## src/rtl/fp_rmul_pkg.sv

```systemverilog
// fp_rmul_pkg
//   Shared types and helpers for the fp_rmul_pipe floating-point multiplier.
//   Holds the operand/result class enum, the per-stage header struct, and
//   the constant functions that derive the exponent bias and canonical NaN
//   pattern from the exponent and fraction widths.
//   Optional feature macro used by the multiplier: FP_RMUL_RNE_EN.
package fp_rmul_pkg;

  typedef enum logic [1:0] {
    CLS_ZERO = 2'd0,
    CLS_NORM = 2'd1,
    CLS_INF  = 2'd2,
    CLS_NAN  = 2'd3
  } fp_class_t;

  // Header carried by every pipeline stage. The width-dependent fields
  // (exponent, mantissa/product, tag) wrap this in each module because
  // their widths come from module parameters.
  typedef struct packed {
    logic      sign;
    fp_class_t cls;
  } fp_hdr_t;

  function automatic int fp_bias(input int exp_w);
    return (1 << (exp_w - 1)) - 1;
  endfunction

  // Canonical NaN: positive sign, all-ones exponent, fraction MSB set.
  // Returned in 64 bits; callers narrow it to their word width.
  function automatic logic [63:0] fp_canon_nan(input int exp_w, input int frac_w);
    logic [63:0] exp_ones;
    exp_ones = (64'd1 << exp_w) - 64'd1;
    return (exp_ones << frac_w) | (64'd1 << (frac_w - 1));
  endfunction

  // Subnormals (exp==0, frac!=0) are flushed, so they classify as zero.
  function automatic fp_class_t fp_classify(input logic exp_zero,
                                            input logic exp_ones,
                                            input logic frac_zero);
    if (exp_zero) return CLS_ZERO;
    if (exp_ones) return frac_zero ? CLS_INF : CLS_NAN;
    return CLS_NORM;
  endfunction

  // Class of the product, in special-case priority order:
  // NaN (including zero*Inf), then Inf, then zero.
  function automatic fp_class_t fp_combine(input fp_class_t ca, input fp_class_t cb);
    if (ca == CLS_NAN || cb == CLS_NAN) return CLS_NAN;
    if ((ca == CLS_ZERO && cb == CLS_INF) || (ca == CLS_INF && cb == CLS_ZERO)) return CLS_NAN;
    if (ca == CLS_INF || cb == CLS_INF) return CLS_INF;
    if (ca == CLS_ZERO || cb == CLS_ZERO) return CLS_ZERO;
    return CLS_NORM;
  endfunction

endpackage

```

## src/rtl/fp_rmul_norm_round.sv

```systemverilog
// fp_rmul_norm_round
//   Purely combinational normalise / round / pack stage of fp_rmul_pipe.
//   Build option: FP_RMUL_RNE_EN defined -> round-to-nearest-even,
//   undefined -> truncation (round toward zero).
// Ports:
//   hdr   in  sign and combined operand class of the product
//   es    in  signed exponent sum ea+eb-bias, EXP_W+2 bits
//   prod  in  unsigned mantissa product {1,fa}*{1,fb}, 2*FRAC_W+2 bits
//   res   out packed result {sign, exp, frac}
module fp_rmul_norm_round import fp_rmul_pkg::*; #(
  parameter int EXP_W  = 5,
  parameter int FRAC_W = 10
) (
  input  fp_hdr_t                  hdr,
  input  logic [EXP_W+1:0]         es,
  input  logic [2*FRAC_W+1:0]      prod,
  output logic [EXP_W+FRAC_W:0]    res
);

  localparam int PW  = 2 * FRAC_W + 2;
  localparam int ESW = EXP_W + 2;
  localparam int W   = 1 + EXP_W + FRAC_W;

  localparam logic [W-1:0]          CANON_NAN = W'(fp_canon_nan(EXP_W, FRAC_W));
  localparam logic signed [ESW-1:0] EXP_ZERO  = '0;
  localparam logic signed [ESW-1:0] EXP_MAX   = ESW'((1 << EXP_W) - 1);

  logic                  msb;
  logic [PW-1:0]         norm;
  logic [FRAC_W-1:0]     frac_t;
  logic [FRAC_W-1:0]     frac_r;
  logic signed [ESW-1:0] es_s;
  logic signed [ESW-1:0] norm_inc;
  logic signed [ESW-1:0] exp_n;
  logic signed [ESW-1:0] exp_r;

  // Normalise: the product of two [1,2) mantissas lies in [1,4). With the
  // MSB set the value is in [2,4) and the exponent gains one; otherwise
  // shift left so the hidden 1 always sits at bit PW-1. The fraction is
  // then the FRAC_W bits right below the hidden 1.
  always_comb begin
    es_s     = $signed(es);
    msb      = prod[PW-1];
    norm     = msb ? prod : (prod << 1);
    frac_t   = FRAC_W'(norm >> (PW - 1 - FRAC_W));
    norm_inc = {{(ESW-1){1'b0}}, msb};
    exp_n    = es_s + norm_inc;
  end

`ifdef FP_RMUL_RNE_EN
  logic                  guard;
  logic                  sticky;
  logic                  round_up;
  logic [FRAC_W:0]       frac_sum;
  logic signed [ESW-1:0] carry_inc;

  // Round to nearest, ties to even. When the increment carries out of the
  // fraction the low FRAC_W bits of the sum are already zero, so only the
  // exponent needs the extra +1.
  always_comb begin
    guard     = norm[PW-2-FRAC_W];
    sticky    = |norm[PW-3-FRAC_W:0];
    round_up  = guard & (sticky | frac_t[0]);
    frac_sum  = {1'b0, frac_t} + {{FRAC_W{1'b0}}, round_up};
    frac_r    = frac_sum[FRAC_W-1:0];
    carry_inc = {{(ESW-1){1'b0}}, frac_sum[FRAC_W]};
    exp_r     = exp_n + carry_inc;
  end
`else
  // Truncation: the bits below the fraction are simply dropped.
  always_comb begin
    frac_r = frac_t;
    exp_r  = exp_n;
  end
`endif

  // Pack, with special results taking priority over the computed value.
  // Underflow flushes to signed zero; overflow saturates to signed Inf.
  always_comb begin
    res = {hdr.sign, exp_r[EXP_W-1:0], frac_r};
    if (hdr.cls == CLS_NAN) begin
      res = CANON_NAN;
    end else if (hdr.cls == CLS_INF) begin
      res = {hdr.sign, {EXP_W{1'b1}}, {FRAC_W{1'b0}}};
    end else if (hdr.cls == CLS_ZERO || exp_r <= EXP_ZERO) begin
      res = {hdr.sign, {(EXP_W+FRAC_W){1'b0}}};
    end else if (exp_r >= EXP_MAX) begin
      res = {hdr.sign, {EXP_W{1'b1}}, {FRAC_W{1'b0}}};
    end
  end

endmodule

```

## src/rtl/fp_rmul_pipe.sv

```systemverilog
// fp_rmul_pipe
//   Parametrised three-stage valid/ready floating-point multiplier with a
//   tag sideband. S0 unpacks/classifies, S1 multiplies mantissas, S2
//   normalises, rounds and packs. Fixed latency of 3 cycles; the pipeline
//   advances as one unit, so bubbles are carried rather than collapsed.
//   Build option: FP_RMUL_RNE_EN selects round-to-nearest-even (default is
//   truncation); latency and handshake are the same either way.
// Ports:
//   clk        in   rising-edge clock
//   rst        in   synchronous active-low reset
//   in_valid   in   operand pair present
//   in_ready   out  operands accepted this cycle when in_valid is high
//   in_a/in_b  in   operands {sign, exp, frac}
//   in_tag     in   sideband carried with the operation
//   out_valid  out  result present
//   out_ready  in   consumer takes the result
//   out_res    out  product {sign, exp, frac}
//   out_tag    out  sideband aligned with out_res
module fp_rmul_pipe import fp_rmul_pkg::*; #(
  parameter int EXP_W  = 5,
  parameter int FRAC_W = 10,
  parameter int TAG_W  = 4
) (
  input  logic                    clk,
  input  logic                    rst,
  input  logic                    in_valid,
  output logic                    in_ready,
  input  logic [EXP_W+FRAC_W:0]   in_a,
  input  logic [EXP_W+FRAC_W:0]   in_b,
  input  logic [TAG_W-1:0]        in_tag,
  output logic                    out_valid,
  input  logic                    out_ready,
  output logic [EXP_W+FRAC_W:0]   out_res,
  output logic [TAG_W-1:0]        out_tag
);

  localparam int W    = 1 + EXP_W + FRAC_W;
  localparam int MW   = FRAC_W + 1;
  localparam int PW   = 2 * FRAC_W + 2;
  localparam int ESW  = EXP_W + 2;
  localparam int BIAS = fp_bias(EXP_W);

  typedef struct packed {
    fp_hdr_t          hdr;
    logic [ESW-1:0]   es;
    logic [MW-1:0]    ma;
    logic [MW-1:0]    mb;
    logic [TAG_W-1:0] tag;
  } s0_t;

  typedef struct packed {
    fp_hdr_t          hdr;
    logic [ESW-1:0]   es;
    logic [PW-1:0]    prod;
    logic [TAG_W-1:0] tag;
  } s1_t;

  logic              advance;
  logic              s0_v;
  logic              s1_v;
  s0_t               s0_d;
  s0_t               s0_q;
  s1_t               s1_d;
  s1_t               s1_q;
  logic [W-1:0]      res_d;

  logic              sa;
  logic              sb;
  logic [EXP_W-1:0]  ea;
  logic [EXP_W-1:0]  eb;
  logic [FRAC_W-1:0] fa;
  logic [FRAC_W-1:0] fb;
  fp_class_t         ca;
  fp_class_t         cb;

  // The whole pipeline stalls only when a result is waiting and the
  // consumer refuses it; the input side sees exactly that condition.
  assign advance  = !out_valid || out_ready;
  assign in_ready = advance;

  // S0 input decode. The exponent sum is kept signed and two bits wider
  // than a field so that underflow and overflow survive to S2.
  always_comb begin
    {sa, ea, fa} = in_a;
    {sb, eb, fb} = in_b;
    ca           = fp_classify(ea == '0, &ea, fa == '0);
    cb           = fp_classify(eb == '0, &eb, fb == '0);
    s0_d.hdr.sign = sa ^ sb;
    s0_d.hdr.cls  = fp_combine(ca, cb);
    s0_d.es       = {2'b00, ea} + {2'b00, eb} - ESW'(BIAS);
    s0_d.ma       = {1'b1, fa};
    s0_d.mb       = {1'b1, fb};
    s0_d.tag      = in_tag;
  end

  // S1 mantissa multiply; everything else rides along unchanged.
  always_comb begin
    s1_d.hdr  = s0_q.hdr;
    s1_d.es   = s0_q.es;
    s1_d.prod = PW'(s0_q.ma) * PW'(s0_q.mb);
    s1_d.tag  = s0_q.tag;
  end

  fp_rmul_norm_round #(
    .EXP_W  (EXP_W),
    .FRAC_W (FRAC_W)
  ) u_norm_round (
    .hdr  (s1_q.hdr),
    .es   (s1_q.es),
    .prod (s1_q.prod),
    .res  (res_d)
  );

  // Stage-valid bits. Reset drops every in-flight operation.
  always_ff @(posedge clk) begin
    if (!rst) begin
      s0_v      <= 1'b0;
      s1_v      <= 1'b0;
      out_valid <= 1'b0;
    end else if (advance) begin
      s0_v      <= in_valid;
      s1_v      <= s0_v;
      out_valid <= s1_v;
    end
  end

  // Stage data registers; contents are qualified by the valid bits, so
  // they need no reset.
  always_ff @(posedge clk) begin
    if (advance) begin
      s0_q <= s0_d;
      s1_q <= s1_d;
    end
  end

  // Output register. Loaded only from a valid S1 entry so that it holds
  // the last result through bubbles and stays fixed while stalled.
  always_ff @(posedge clk) begin
    if (!rst) begin
      out_res <= '0;
      out_tag <= '0;
    end else if (advance && s1_v) begin
      out_res <= res_d;
      out_tag <= s1_q.tag;
    end
  end

endmodule

```

## config.mk

```make
export PLATFORM = ihp-sg13g2
export DESIGN_NAME = fp_rmul_pipe
export DESIGN_NICKNAME = d
export VERILOG_FILES = /design/src/rtl/fp_rmul_pkg.sv /design/src/rtl/fp_rmul_norm_round.sv /design/src/rtl/fp_rmul_pipe.sv
export SDC_FILE = /design/constraint.sdc
export NUM_CORES = 1
export LEC_CHECK = 0
export BUFFER_PORTS_ARGS = -buffer_cell sg13g2_buf_4
export CAP_MARGIN = 0
export CORE_MARGIN = 20
export CORE_UTILIZATION = 64
export DETAILED_ROUTE_END_ITERATION = 7
export PLACE_DENSITY = 0.81
export SETUP_SLACK_MARGIN = 0.05
export SYNTH_ARGS = -nofsm -noshare
export SYNTH_HDL_FRONTEND = slang
export SYNTH_HIERARCHICAL = 1
export SYNTH_SLANG_ARGS = --single-unit
```

## constraint.sdc

```tcl
create_clock -name clk -period 4 [get_ports clk]
set_input_delay 0.6 -clock clk [delete_from_list [all_inputs] [get_ports clk]]
set_output_delay 0.6 -clock clk [all_outputs]
set_load 0.1 [all_outputs]
```

# Yosys cells after proc, flatten, opt, wreduce, memory -nomap -nowiden
# Cells that the tools add are included.
# classes
n_addsub,3
multipliers,1
n_lt_le_gt_ge,2
n_eq_ne,6
n_mux,39
bitwise,1
n_reduce_logical,19
# op_table
operator,n
15-bit two-way mux,3
2-bit two-way mux,16
11-bit by 11-bit multiplier with 22-bit output,1
21-bit two-way mux,1
10-bit zero test,2
1-bit two-way mux,18
16-bit two-way mux,1
2-bit equality test (second input constant),6
5-bit zero test,2
5-bit AND reduction,2
7-bit by 2-bit adder with 7-bit output,1
7-bit by 6-bit >= comparator with 1-bit output (second input constant),1
7-bit by 1-bit <= comparator with 1-bit output (second input constant),1
6-bit by 4-bit subtractor with 7-bit output (second input constant),1
5-bit by 5-bit adder with 6-bit output,1
2-bit zero test,3
1-bit logical OR,6
1-bit logical AND,3
1-bit zero test,1
1-bit bitwise XOR,1
# word_totals
ff_bits,93
inputBits,40
output_inout_bits,22
word_cells,87

# Longest topological paths before layout
# Gate-level depths: netlist of the first run.
# logic_depth
depth_word,19
ltp_mapped,23
ltp_nobuf,18

# By module
# The synthesis of the first run kept the hierarchy.
# by_module_without_submodules
mod,n_inst,cells_each,area_per_inst_um2,seq_area_each_um2
fp_rmul_pipe,1,1354,17558.3,4556.0
fp_rmul_norm_round,1,71,736.6,0.0

# Worst setup path before layout of the first run
# No wires, ideal clock.
# synth_path
kind,register -> register
startpoint,register s0_q[12] (netlist name)
endpoint,register s1_q[24] (netlist name)
setup_time_ps,147
arrival_time_ps,2642
t_required_ps,3853
setup_slack_ps,1211
stages_incl_launch_ff,21
n_path_buf,3
period_less_slack_ps,2789
path_cell_list,dfrbpq_1 > buf_2 > and2_1 > buf_1 > mux2_1 > nor4_1 > xnor2_1 > xor2_1 > xnor2_1 > xor2_1 > xor2_1 > or4_1 > nand2b_1 > a21o_1 > buf_1 > and2_1 > a22oi_1 > or4_1 > a22oi_1 > xor2_1 > a21oi_1
# synth_via
elab_chain_len,1
# synth_rtl
item,line,source
start: declaration,fp_rmul_pipe.sv:62,s0_t s0_q;
start signal: assignment,fp_rmul_pipe.sv:131,s0_q <= s0_d;
11-bit by 11-bit multiplier with 22-bit output,fp_rmul_pipe.sv:100,s1_d.prod = PW'(s0_q.ma) * PW'(s0_q.mb);
end signal: assignment,fp_rmul_pipe.sv:132,s1_q <= s1_d;
end: declaration,fp_rmul_pipe.sv:64,s1_t s1_q;
# Every way passes these cells.
# A chain may end at the register's enable or synchronous reset.

# Final worst setup path of the first run
# layout_path
startpoint,register s0_q[18] (netlist name)
endpoint,register s1_q[23] (netlist name)
# The elaborated chain is that of the path after synthesis.

==> results_tabular.tex, run 1 <==
\begin{tabular}{lr}
\hline
Metric & Value \\
\hline
\multicolumn{2}{l}{\textbf{Setup path}} \\
Reg-to-Reg End & s1\_q[23] \\
R2r startpoint & s0\_q[18] \\
Cell with the largest stage delay on the worst path & sg13g2\_xor2\_1 \\
Ordered cell list for the critical path & buf\_1 > buf\_1 > a22oi\_1 > o21ai\_1 > xnor2\_1 > xnor2\_1 > xor2\_1 > xnor2\_1 > xor2\_1 > xor2\_1 > xnor2\_1 > nor4\_2 > a21oi\_2 > o21ai\_1 > a21oi\_2 > o21ai\_1 > xnor2\_1 > o21ai\_1 \\
Required @ worst endpoint & around 4200 ps \\
Slack of the worst reg-to-reg path & roughly 490 ps \\
Kind of launch point of the worst setup path & flip-flop \\
Register-to-Register Path Depth & 18 \\
Delay contributed by the slowest stage of the critical path & around 320 ps \\
Endpoint arrival time on the critical path & 3690 ps \\
Most frequent CP cell & sg13g2\_xnor2\_1 \\
Worst setup path class & reg2reg \\
Kind of end point of the critical path & flip-flop \\
Maximum fanout along the worst path & 8 \\
\multicolumn{2}{l}{\textbf{Job}} \\
Count of max-cap constraint violations & 0 \\
\multicolumn{2}{l}{\textbf{Hold path}} \\
Worst hold stages & 2 \\
Worst Hold End & s1\_q[14] \\
Start point of the worst hold path & s1\_q[14] \\
Path type of the worst min-delay path & reg2reg \\
\multicolumn{2}{l}{\textbf{Floorplanning}} \\
Inserted tap cell count & 0 \\
Cell row count & 42 \\
Effective utilization at floorplan & about two thirds \\
Boundary Pins & 62 \\
Total die area & about 42000 sq um \\
Core Footprint & about 26000 sq um \\
Die X-Extent & between 200 and 250 microns \\
Vertical die dimension & approximately 200 microns \\
\multicolumn{2}{l}{\textbf{Layout}} \\
Multi-input logic area & between 10000 and 15000 sq um \\
Area growth from synthesis to layout & 10.73\% \\
Register area & between 4000 and 5000 sq um \\
Diode insertion count for antenna repair & 0 \\
Fraction of final layout cells with drive strength greater than 1 & roughly 6.1\% \\
Final Net Count & 1564 \\
Fillers & about 1300 \\
\multicolumn{2}{l}{\textbf{Power}} \\
Fraction of power consumed by sequential logic & 28.9\% \\
Internal power & roughly 3 mW \\
Maximum vdd drop & around 9.5 mV \\
Switching fraction of total power & a little under two fifths \\
Part of the total power dissipated in combinational logic & a little over half \\
Areal power density over the cells & 251.0 nW/um\^{}2 \\
Power dissipated by switching net loads & between 1.5 and 2 mW \\
Total chip power & just under 5 mW \\
Clock share of power & 18.8\% \\
Leakage Power & around 540 nW \\
\multicolumn{2}{l}{\textbf{Clock tree}} \\
CTS-repair resized insts & 0 \\
Clock tree from TritonCTS & built \\
Hold-fix buffer count after cts & 0 \\
Root Buffer & sg13g2\_buf\_8 \\
CTS H-tree depth & 4 \\
Number of clock sinks seen by CTS & 83 \\
Clock-pin transition on the worst setup and hold timing paths & $\sim$30 ps \\
Number of CTS-inserted buffers & 17 \\
Number of buffers between clock root and the deepest sink & 2 \\
Post-CTS Setup Inserts & 0 \\
Source-to-sink clock delay at the later pin of the worst-skew pair & roughly 310 ps \\
\multicolumn{2}{l}{\textbf{Route}} \\
Post-DR vias/cell & 6.175 \\
Number of iterations in the first detailed-routing pass & 5 \\
Aggregate routed wire length & 33800 microns \\
Mean routed wirelength per cell & between 20 and 25 microns \\
Uppermost signal routing layer after detailed routing & Metal4 \\
Remaining antenna violation count after routing & 0 \\
Vias after detailed routing & around 9500 \\
Remaining design rule violation count & 0 \\
Number of design-rule violations left by the first detailed-router iteration & approximately 570 \\
Metal2 routed wirelength after detailed routing & 17670 microns \\
Metal4 WL post-DR & approximately 1400 microns \\
Metal3 WL post-DR & 14720 microns \\
\multicolumn{2}{l}{\textbf{STA}} \\
Final period utilization & between 80\% and 90\% \\
RSZ-0062 raised after global routing & false \\
Tightest hold margin & 288.4 ps \\
Highest clock rate & about 290 MHz \\
Post-route clock skew & approximately 14 ps \\
Total count of hold-check failures in the final report & 0 \\
Count of pins over their slew limit & 0 \\
Worst relative slew slack & a little over four fifths \\
Max-fanout violation count & 1 \\
Period minus WS final & $\sim$3500 ps \\
Least-Margin Pin Slew & slightly above 400 ps \\
TNS Setup & 0 ps \\
Setup-violating endpoint count in the final report & 0 \\
\multicolumn{2}{l}{\textbf{GRT}} \\
Congestion Overflow GR & 0 \\
Via count of the first global-routing pass & 8997 \\
Pin count of the biggest net entering global routing & 17 \\
First-pass GRT wire length & 54410 microns \\
Aggregate global-route resource usage & 10.69\% \\
Initial antenna violation count & 0 \\
\multicolumn{2}{l}{\textbf{Logic synthesis}} \\
Syn\_area\_per\_cell & around 13 sq um \\
Number of cells produced by synthesis & 1367 \\
Synth Cell Area & approximately 17000 sq um \\
Number of synthesis warnings & 4 \\
\multicolumn{2}{l}{\textbf{Place}} \\
Final weighted congestion of routability-driven global placement & roughly 0.53 \\
Number of port buffers & approximately 60 \\
HPWL reported at the end of detailed placement & between 20000 and 30000 microns \\
\multicolumn{2}{l}{\textbf{Outcome}} \\
Violated checks & max-fanout violations \\
Result of the run & complete, but fails checks \\
\hline
\end{tabular}
## final cells by class
type	instances	share of cell area [%]
flip-flops and latches	83	21.20
inverters	44	1.287
repair buffers	166	8.590
clock buffers	17	3.907
multi-input cells	1129	61.50
tie cells	83	3.141
clock inverters	13	0.3690
## sequential cells by signal (all words and copies together), names as in the netlist
| name | count |
|---|---|
| out_res | 16 |
| s1_q | 26 |
| s0_q | 34 |
| out_tag | 4 |
| s1_v | 1 |
| s0_v | 1 |
| out_valid | 1 |
## power groups by stage
stage               Combinational (mW)  Sequential [mW]  Clock, mW
floorplan                         2.06             1.40          0
global placement                  2.38             1.40          0
detailed placement                2.47             1.40          0
CTS                               2.48             1.39      0.918
global route                      2.78             1.41      0.948
finish                            2.51             1.39      0.907
## cell usage in the layout (no fill, tap or decap), types with 18 or more instances in the layout
| cell type | count |
|---|---|
| sg13g2_a21o_1 | 25 |
| sg13g2_a21oi_1 | 98 |
| sg13g2_a221oi_1 | 26 |
| sg13g2_a22oi_1 | 39 |
| sg13g2_and2_1 | 58 |
| sg13g2_buf_1 | 105 |
| sg13g2_buf_4 | 61 |
| sg13g2_dfrbpq_1 | 83 |
| sg13g2_inv_1 | 53 |
| sg13g2_mux2_1 | 54 |
| sg13g2_nand2_1 | 184 |
| sg13g2_nand2b_1 | 43 |
| sg13g2_nand3_1 | 28 |
| sg13g2_nor2_1 | 81 |
| sg13g2_nor2b_1 | 33 |
| sg13g2_nor3_1 | 18 |
| sg13g2_nor4_1 | 21 |
| sg13g2_o21ai_1 | 157 |
| sg13g2_or2_1 | 27 |
| sg13g2_tiehi | 83 |
| sg13g2_xnor2_1 | 123 |
| sg13g2_xor2_1 | 59 |
## worst max path at each step
| stage | startpoint | to | slack [ps] |
|---|---|---|---|
| finish | s0_q[18] | s1_q[23] | 490 |
| global route | s0_q[17] | s1_q[22] | 110 |
| CTS | s0_q[18] | s1_q[23] | 570 |
| detailed placement | s0_q[18] | s1_q[23] | 580 |
| global placement | s0_q[17] | s1_q[20] | 720 |
| floorplan | s0_q[12] | s1_q[24] | 1210 |
## routing by layer
layer   vias to the layer above  track usage (%)
Metal2                     4244            27.10
Metal3                      281            16.82
Metal4                        0                0
Metal5                        -                0
Metal1                     4954                -
## critical path: cells and delay by family (launching register included)
kind,cells,cell delay [ps]
xor+xnor,8,1690
flops,1,250
buf+inv,2,380
compound gates,7,910
simple gates,1,160
## stage by stage
step                      utilization [%]  instance area, sq um  setup slack [ps]  std cells
after floorplan                         -                 17920              1213       1449
after global placement              70.44                 18360             716.9       1505
after detailed placement            70.44                 18360             581.5       1505
after CTS                           73.59                 19180             569.6       1535
after global routing                73.59                 19180             112.6       1535
final                               73.59                 19180             492.7       1535
Note: power is estimated with default switching activity, not from simulation.
==> run 2: changes to the inputs <==
--- a/config.mk
+++ b/config.mk
@@ -8,9 +8,9 @@
 export BUFFER_PORTS_ARGS = -buffer_cell sg13g2_buf_4
 export CAP_MARGIN = 0
 export CORE_MARGIN = 20
-export CORE_UTILIZATION = 64
+export CORE_UTILIZATION = 50
 export DETAILED_ROUTE_END_ITERATION = 7
-export PLACE_DENSITY = 0.81
+export PLACE_DENSITY = 0.65
 export SETUP_SLACK_MARGIN = 0.05
 export SYNTH_ARGS = -nofsm -noshare
 export SYNTH_HDL_FRONTEND = slang
==> results_tabular.tex, run 2 (same netlist as run 1, synthesis figures left out) <==
\begin{tabular}{lr}
\hline
Metric & Value \\
\hline
\multicolumn{2}{l}{\textbf{Floorplanning}} \\
Vertical die dimension & 226.1 microns (+11\%) \\
Effective utilization at floorplan & 51.39\% (-15 points) \\
Cell row count & 48 (+14\%) \\
Die X-Extent & 226.1 microns (+11\%) \\
Boundary Pins & 62 (unchanged) \\
Core Footprint & 33700 sq um (+29\%) \\
Inserted tap cell count & 0 (unchanged) \\
Total die area & 51130 sq um (+22\%) \\
\multicolumn{2}{l}{\textbf{Layout}} \\
Fraction of final layout cells with drive strength greater than 1 & 6.311\% (+0.25 points) \\
Final Net Count & 1566 (+0.13\%) \\
Most common cell after layout, fill and taps aside & sg13g2\_nand2\_1 \\
Final core utilization & 56.97\% (-17 points) \\
Largest register by flop count & s0\_q \\
Top library cells by usage in the layout, fill and taps aside & 184 x sg13g2\_nand2\_1, 157 x sg13g2\_o21ai\_1, 123 x sg13g2\_xnor2\_1 \\
Diode insertion count for antenna repair & 0 (unchanged) \\
Area growth from synthesis to layout & 10.85\% \\
Largest regs & s0\_q (34), s1\_q (26), out\_res (16) \\
Number of flip-flops under the largest register name & 34 (unchanged) \\
\multicolumn{2}{l}{\textbf{Outcome}} \\
Result of the run & complete, but fails checks \\
Violated checks & max-fanout violations \\
\multicolumn{2}{l}{\textbf{Setup path}} \\
Delay contributed by the slowest stage of the critical path & 320 ps (about the same) \\
Most frequent CP cell & sg13g2\_xnor2\_1 \\
Endpoint arrival time on the critical path & 3610 ps (-80 ps) \\
Kind of launch point of the worst setup path & flip-flop \\
Kind of end point of the critical path & flip-flop \\
Cell with the largest stage delay on the worst path & sg13g2\_xor2\_1 \\
Ordered cell list for the critical path & buf\_1 > nand2\_2 > o21ai\_1 > xnor2\_1 > xnor2\_1 > xor2\_1 > xnor2\_1 > xor2\_1 > xor2\_1 > xnor2\_1 > nor4\_2 > a21oi\_2 > o21ai\_1 > a21oi\_2 > o21ai\_1 > xnor2\_1 > o21ai\_1 \\
Worst setup path class & reg2reg \\
Number of buffers and inverters on the critical path & 1 (-1) \\
Required @ worst endpoint & 4170 ps (about the same) \\
Maximum fanout along the worst path & 8 (unchanged) \\
Crit path max-delay family & XOR/XNOR gates \\
\multicolumn{2}{l}{\textbf{GRT}} \\
Congestion Overflow GR & 0 (unchanged) \\
Initial antenna violation count & 0 (unchanged) \\
Aggregate global-route resource usage & 8.587\% (-2.1 points) \\
Via count of the first global-routing pass & 8919 (-0.87\%) \\
Pin count of the biggest net entering global routing & 17 (unchanged) \\
First-pass GRT wire length & 53600 microns (-1.5\%) \\
\multicolumn{2}{l}{\textbf{STA}} \\
Highest clock rate & 291.3 MHz (+2.2\%) \\
Count of pins over their slew limit & 0 (unchanged) \\
Final period utilization & 85.82\% (-1.9 points) \\
Worst relative slew slack & 85.57\% (+1.8 points) \\
Total count of hold-check failures in the final report & 0 (unchanged) \\
RSZ-0062 raised after global routing & false \\
Setup-violating endpoint count in the final report & 0 (unchanged) \\
Max-fanout violation count & 1 (unchanged) \\
Least-Margin Pin Slew & 361.9 ps (-46.22 ps) \\
TNS Setup & 0 ps (unchanged) \\
Post-route clock skew & 11.51 ps (-2.306 ps) \\
Period minus WS final & 3433 ps (-74.71 ps) \\
\multicolumn{2}{l}{\textbf{Route}} \\
Metal3 WL post-DR & 14690 microns (-0.19\%) \\
Mean routed wirelength per cell & 21.43 microns (-2.7\%) \\
Number of design-rule violations left by the first detailed-router iteration & 578 (+0.87\%) \\
Aggregate routed wire length & 32930 microns (-2.6\%) \\
Post-DR vias/cell & 6.006 (-2.7\%) \\
Remaining design rule violation count & 0 (unchanged) \\
Number of iterations in the first detailed-routing pass & 4 (-1) \\
Remaining antenna violation count after routing & 0 (unchanged) \\
Uppermost signal routing layer after detailed routing & Metal4 \\
Metal4 WL post-DR & 745 microns (-47\%) \\
Vias after detailed routing & 9231 (-2.6\%) \\
Metal2 routed wirelength after detailed routing & 17500 microns (-0.98\%) \\
\multicolumn{2}{l}{\textbf{Clock tree}} \\
Number of CTS-inserted buffers & 17 (unchanged) \\
CTS H-tree depth & 4 (unchanged) \\
Number of clock sinks seen by CTS & 83 (unchanged) \\
Clock tree from TritonCTS & built \\
Post-CTS Setup Inserts & 0 (unchanged) \\
Root Buffer & sg13g2\_buf\_8 \\
Clock-pin transition on the worst setup and hold timing paths & 30 ps (about the same) \\
CTS-repair resized insts & 0 (unchanged) \\
Source-to-sink clock delay at the later pin of the worst-skew pair & 300 ps (about the same) \\
Hold-fix buffer count after cts & 0 (unchanged) \\
Number of buffers between clock root and the deepest sink & 2 (unchanged) \\
\multicolumn{2}{l}{\textbf{Power}} \\
Leakage Power & 989.8 nW (+82\%) \\
Maximum vdd drop & 6.663 mV (-30\%) \\
Areal power density over the cells & 249.0 nW/um\^{}2 (-0.80\%) \\
\multicolumn{2}{l}{\textbf{Job}} \\
Count of max-cap constraint violations & 0 (unchanged) \\
\multicolumn{2}{l}{\textbf{Place}} \\
HPWL reported at the end of detailed placement & 26600 microns (-2.4\%) \\
Number of port buffers & 61 (unchanged) \\
Final weighted congestion of routability-driven global placement & 0.5020 (-4.9\%) \\
\multicolumn{2}{l}{\textbf{Hold path}} \\
Path type of the worst min-delay path & reg2reg \\
\hline
\end{tabular}
[run 2: cell types whose count changed in the layout (fill, tap and decap cells not counted)]
cell / previous run / this run
sg13g2_buf_2: 0 / 4
sg13g2_buf_1: 105 / 103
[run 2: worst reg2reg max path, stage by stage (launching register included)]
cell and delay [ps]:
sg13g2_dfrbpq_1 280, sg13g2_buf_1 230, sg13g2_nand2_2 90, sg13g2_o21ai_1 230, sg13g2_xnor2_1 160, sg13g2_xnor2_1 150, sg13g2_xor2_1 150, sg13g2_xnor2_1 260
sg13g2_xor2_1 320, sg13g2_xor2_1 320, sg13g2_xnor2_1 180, sg13g2_nor4_2 160, sg13g2_a21oi_2 110, sg13g2_o21ai_1 230, sg13g2_a21oi_2 130, sg13g2_o21ai_1 120
sg13g2_xnor2_1 110, sg13g2_o21ai_1 60
[run 2: layout make-up]
type	count	area, sq um
fillers	2009	14500
multi-input cells	1129	11800
flip-flops and latches	83	4066
repair buffers	168	1669
clock buffers	17	749.3
tie cells	83	602.4
inverters	44	246.8
clock inverters	13	70.76
[run 2: final timing paths]
path | startpoint | to | slack [ps] | cells after the start
hold reg to reg | s0_q[31] | s0_q[31] | 280 | 2
hold / removal | s0_q[31] | s0_q[31] | 280 | 2
setup / recovery | s0_q[19] | s1_q[23] | 570 | 17
setup reg to reg | s0_q[19] | s1_q[23] | 570 | 17
[run 2: routing by layer]
layer   track usage (%)  vias up
Metal3            13.75      154
Metal5                0        -
Metal2            21.35     4104
Metal4          0.08589        0
Metal1                -     4973
[run 2: where the power goes]
part / internal, mW / switching (mW)
registers: 1.32 / 0.0621
clock network: 0.608 / 0.301
logic: 1.06 / 1.43
[run 2: metrics by stage]
stage	setup slack, ps	total power, mW	hold WS (ps)	std cells	cell area, sq um
6_report	567.4	4.780	284.2	1537	19200
5_1_grt	170.3	5.150	296.7	1537	19200
4_1_cts	564.8	4.798	286.6	1537	19200
3_5_place_dp	620.5	3.864	278.4	1507	18380
3_3_place_gp	631.9	3.826	274.6	1507	18380
2_1_floorplan	1213	3.461	260.5	1449	17920
==> run 3: changes to the inputs <==
==> constraint.sdc (replaced) <==
create_clock -name clk -period 4.35 [get_ports clk]
set_input_delay 0.6525 -clock clk [delete_from_list [all_inputs] [get_ports clk]]
set_output_delay 0.6525 -clock clk [all_outputs]
set_load 0.1 [all_outputs]
==> results_tabular.tex, run 3 (same netlist as run 1, synthesis figures left out) <==
\begin{tabular}{lr}
\hline
Metric & Value \\
\hline
\multicolumn{2}{l}{\textbf{Floorplanning}} \\
Cell row count & 48 (unchanged) \\
Die X-Extent & 226.1 microns (unchanged) \\
Inserted tap cell count & 0 (unchanged) \\
Effective utilization at floorplan & 51.39\% (unchanged) \\
Vertical die dimension & 226.1 microns (unchanged) \\
Boundary Pins & 62 (unchanged) \\
Total die area & 51130 sq um (unchanged) \\
Core Footprint & 33700 sq um (unchanged) \\
\multicolumn{2}{l}{\textbf{Setup path}} \\
Cell with the largest stage delay on the worst path & sg13g2\_dfrbpq\_1 \\
CP Capture Point & s1\_q[23] \\
Kind of end point of the critical path & flip-flop \\
Crit path launch & s0\_q[12] \\
Most frequent CP cell & sg13g2\_xnor2\_1 \\
Slack of the worst reg-to-reg path & 780 ps (+210 ps) \\
Delay contributed by the slowest stage of the critical path & 260 ps (-60 ps) \\
Ordered cell list for the critical path & buf\_1 > buf\_1 > buf\_1 > buf\_1 > a21oi\_1 > a21o\_1 > a221oi\_1 > o21ai\_1 > xnor2\_1 > xnor2\_1 > xnor2\_1 > a21oi\_1 > a221oi\_1 > and2\_1 > nor2\_1 > xnor2\_1 > nor3\_1 > a21oi\_2 > o21ai\_1 > xnor2\_1 > o21ai\_1 \\
Cell count along the critical path & 21 (+4) \\
Required @ worst endpoint & 4550 ps (+380 ps) \\
Kind of launch point of the worst setup path & flip-flop \\
Endpoint arrival time on the critical path & 3770 ps (+160 ps) \\
Worst setup path class & reg2reg \\
R2r startpoint & s0\_q[12] \\
Maximum fanout along the worst path & 8 (unchanged) \\
Register-to-Register Path Depth & 21 (+4) \\
Number of buffers and inverters on the critical path & 4 (+3) \\
Crit path max-delay family & compound AO/OA/AOI/OAI gates \\
Reg-to-Reg End & s1\_q[23] \\
\multicolumn{2}{l}{\textbf{Clock tree}} \\
CTS-repair resized insts & 0 (unchanged) \\
Clock tree from TritonCTS & built \\
Hold-fix buffer count after cts & 0 (unchanged) \\
CTS H-tree depth & 4 (unchanged) \\
Source-to-sink clock delay at the later pin of the worst-skew pair & 310 ps (about the same) \\
Post-CTS Setup Inserts & 0 (unchanged) \\
Number of clock sinks seen by CTS & 83 (unchanged) \\
Root Buffer & sg13g2\_buf\_8 \\
Clock-pin transition on the worst setup and hold timing paths & 30 ps (about the same) \\
Number of buffers between clock root and the deepest sink & 2 (unchanged) \\
Number of CTS-inserted buffers & 17 (unchanged) \\
\multicolumn{2}{l}{\textbf{GRT}} \\
Aggregate global-route resource usage & 8.675\% (+0.089 points) \\
Congestion Overflow GR & 0 (unchanged) \\
Pin count of the biggest net entering global routing & 17 (unchanged) \\
Via count of the first global-routing pass & 9068 (+1.7\%) \\
Initial antenna violation count & 0 (unchanged) \\
First-pass GRT wire length & 54310 microns (+1.3\%) \\
\multicolumn{2}{l}{\textbf{Route}} \\
Vias after detailed routing & 9219 (-0.13\%) \\
Mean routed wirelength per cell & 21.64 microns (+1.0\%) \\
Metal2 routed wirelength after detailed routing & 17670 microns (+0.99\%) \\
Remaining design rule violation count & 0 (unchanged) \\
Metal3 WL post-DR & 14640 microns (-0.35\%) \\
Post-DR vias/cell & 6.018 (+0.20\%) \\
Number of iterations in the first detailed-routing pass & 4 (unchanged) \\
Remaining antenna violation count after routing & 0 (unchanged) \\
Aggregate routed wire length & 33150 microns (+0.67\%) \\
Number of design-rule violations left by the first detailed-router iteration & 463 (-20\%) \\
Metal4 WL post-DR & 844 microns (+13\%) \\
\multicolumn{2}{l}{\textbf{STA}} \\
Worst relative slew slack & 83.25\% (-2.3 points) \\
Max-fanout violation count & 1 (unchanged) \\
Final period utilization & 82.07\% (-3.7 points) \\
Least-Margin Pin Slew & 420.0 ps (+58.11 ps) \\
Post-route clock skew & 22.12 ps (+10.61 ps) \\
Setup-violating endpoint count in the final report & 0 (unchanged) \\
TNS Setup & 0 ps (unchanged) \\
Highest clock rate & 280.1 MHz (-3.9\%) \\
RSZ-0062 raised after global routing & false \\
Count of pins over their slew limit & 0 (unchanged) \\
Period minus WS final & 3570 ps (+137.6 ps) \\
Total count of hold-check failures in the final report & 0 (unchanged) \\
\multicolumn{2}{l}{\textbf{Hold path}} \\
Path type of the worst min-delay path & reg2reg \\
\multicolumn{2}{l}{\textbf{Place}} \\
Number of port buffers & 61 (unchanged) \\
Placed cells & 1502 (-0.33\%) \\
Total placed instance area & 18340 sq um (-0.24\%) \\
Final weighted congestion of routability-driven global placement & 0.5004 (-0.32\%) \\
HPWL reported at the end of detailed placement & 26670 microns (+0.27\%) \\
\multicolumn{2}{l}{\textbf{Layout}} \\
Largest regs & s0\_q (34), s1\_q (26), out\_res (16) \\
Register area & 4066 sq um (unchanged) \\
Number of flip-flops under the largest register name & 34 (unchanged) \\
Fillers & 1968 (-2.0\%) \\
Top library cells by usage in the layout, fill and taps aside & 184 x sg13g2\_nand2\_1, 157 x sg13g2\_o21ai\_1, 123 x sg13g2\_xnor2\_1 \\
Largest register by flop count & s0\_q \\
Most common cell after layout, fill and taps aside & sg13g2\_nand2\_1 \\
Multi-input logic area & 11800 sq um (unchanged) \\
Diode insertion count for antenna repair & 0 (unchanged) \\
Fraction of final layout cells with drive strength greater than 1 & 6.070\% (-0.24 points) \\
Count of placed standard cells in the final layout, fillers left out & 1532 (-0.33\%) \\
Final Net Count & 1561 (-0.32\%) \\
Design Area, Final & 19160 sq um (-0.23\%) \\
Area growth from synthesis to layout & 10.60\% \\
\multicolumn{2}{l}{\textbf{Power}} \\
Leakage Power & 1002 nW (+1.2\%) \\
Areal power density over the cells & 229.7 nW/um\^{}2 (-7.7\%) \\
Maximum vdd drop & 8.826 mV (+32\%) \\
\multicolumn{2}{l}{\textbf{Outcome}} \\
Result of the run & complete, but fails checks \\
Violated checks & max-fanout violations \\
\multicolumn{2}{l}{\textbf{Job}} \\
Count of max-cap constraint violations & 0 (unchanged) \\
\hline
\end{tabular}
run 3: per-stage QoR:
stage / util, % / total power [mW] / hold WS, ps / setup slack, ps
2_1_floorplan: - / 3.183 / 260.5 / 1563
3_3_place_gp: 54.40 / 3.513 / 274.0 / 847.8
3_5_place_dp: 54.40 / 3.548 / 277.4 / 815.2
4_1_cts: 56.84 / 4.416 / 286.3 / 777.4
5_1_grt: 56.84 / 4.734 / 304.5 / 476.4
6_report: 56.84 / 4.400 / 282.5 / 779.8
run 3: routing by layer:
layer / vias up / GRT usage, % / share of wire [%]
Metal4: 0 / 0.02577 / 2.5
Metal5: - / 0 / 0
Metal3: 153 / 13.84 / 44
Metal1: 4950 / - / -
Metal2: 4116 / 21.70 / 53
run 3: worst min path at each step:
stage                     startpoint       end  slack [ps]  cells past startpoint
after global routing        s0_q[29]  s0_q[29]         300                      2
after global placement      s0_q[35]  s0_q[35]         270                      2
after floorplan             s1_q[14]  s1_q[14]         260                      2
after CTS                   s0_q[29]  s0_q[29]         290                      2
final                       s0_q[29]  s0_q[29]         280                      2
after detailed placement    s0_q[29]  s0_q[29]         280                      2
run 3: final cells by class:
class | instances | area share, %
clock buffer | 17 | 3.912
clock inverter | 13 | 0.3694
inverter | 44 | 1.288
multi-input combinational | 1129 | 61.57
sequential | 83 | 21.23
tie | 83 | 3.145
timing repair buffer | 163 | 8.486
run 3: worst register-to-register path: stages (launching register included):
cell	delay (ps)
sg13g2_dfrbpq_1	260
sg13g2_buf_1	190
sg13g2_buf_1	200
sg13g2_buf_1	200
sg13g2_buf_1	190
sg13g2_a21oi_1	160
sg13g2_a21o_1	140
sg13g2_a221oi_1	140
sg13g2_o21ai_1	150
sg13g2_xnor2_1	160
sg13g2_xnor2_1	130
sg13g2_xnor2_1	190
sg13g2_a21oi_1	110
sg13g2_a221oi_1	210
sg13g2_and2_1	180
sg13g2_nor2_1	70
sg13g2_xnor2_1	190
sg13g2_nor3_1	210
sg13g2_a21oi_2	110
sg13g2_o21ai_1	130
sg13g2_xnor2_1	110
sg13g2_o21ai_1	60
run 3: where the power goes:
part / internal (mW) / total (mW) / switching (mW)
sequential: 1.22 / 1.28 / 0.0613
combinational: 0.971 / 2.27 / 1.30
clock: 0.560 / 0.851 / 0.290
total: 2.75 / 4.40 / 1.65
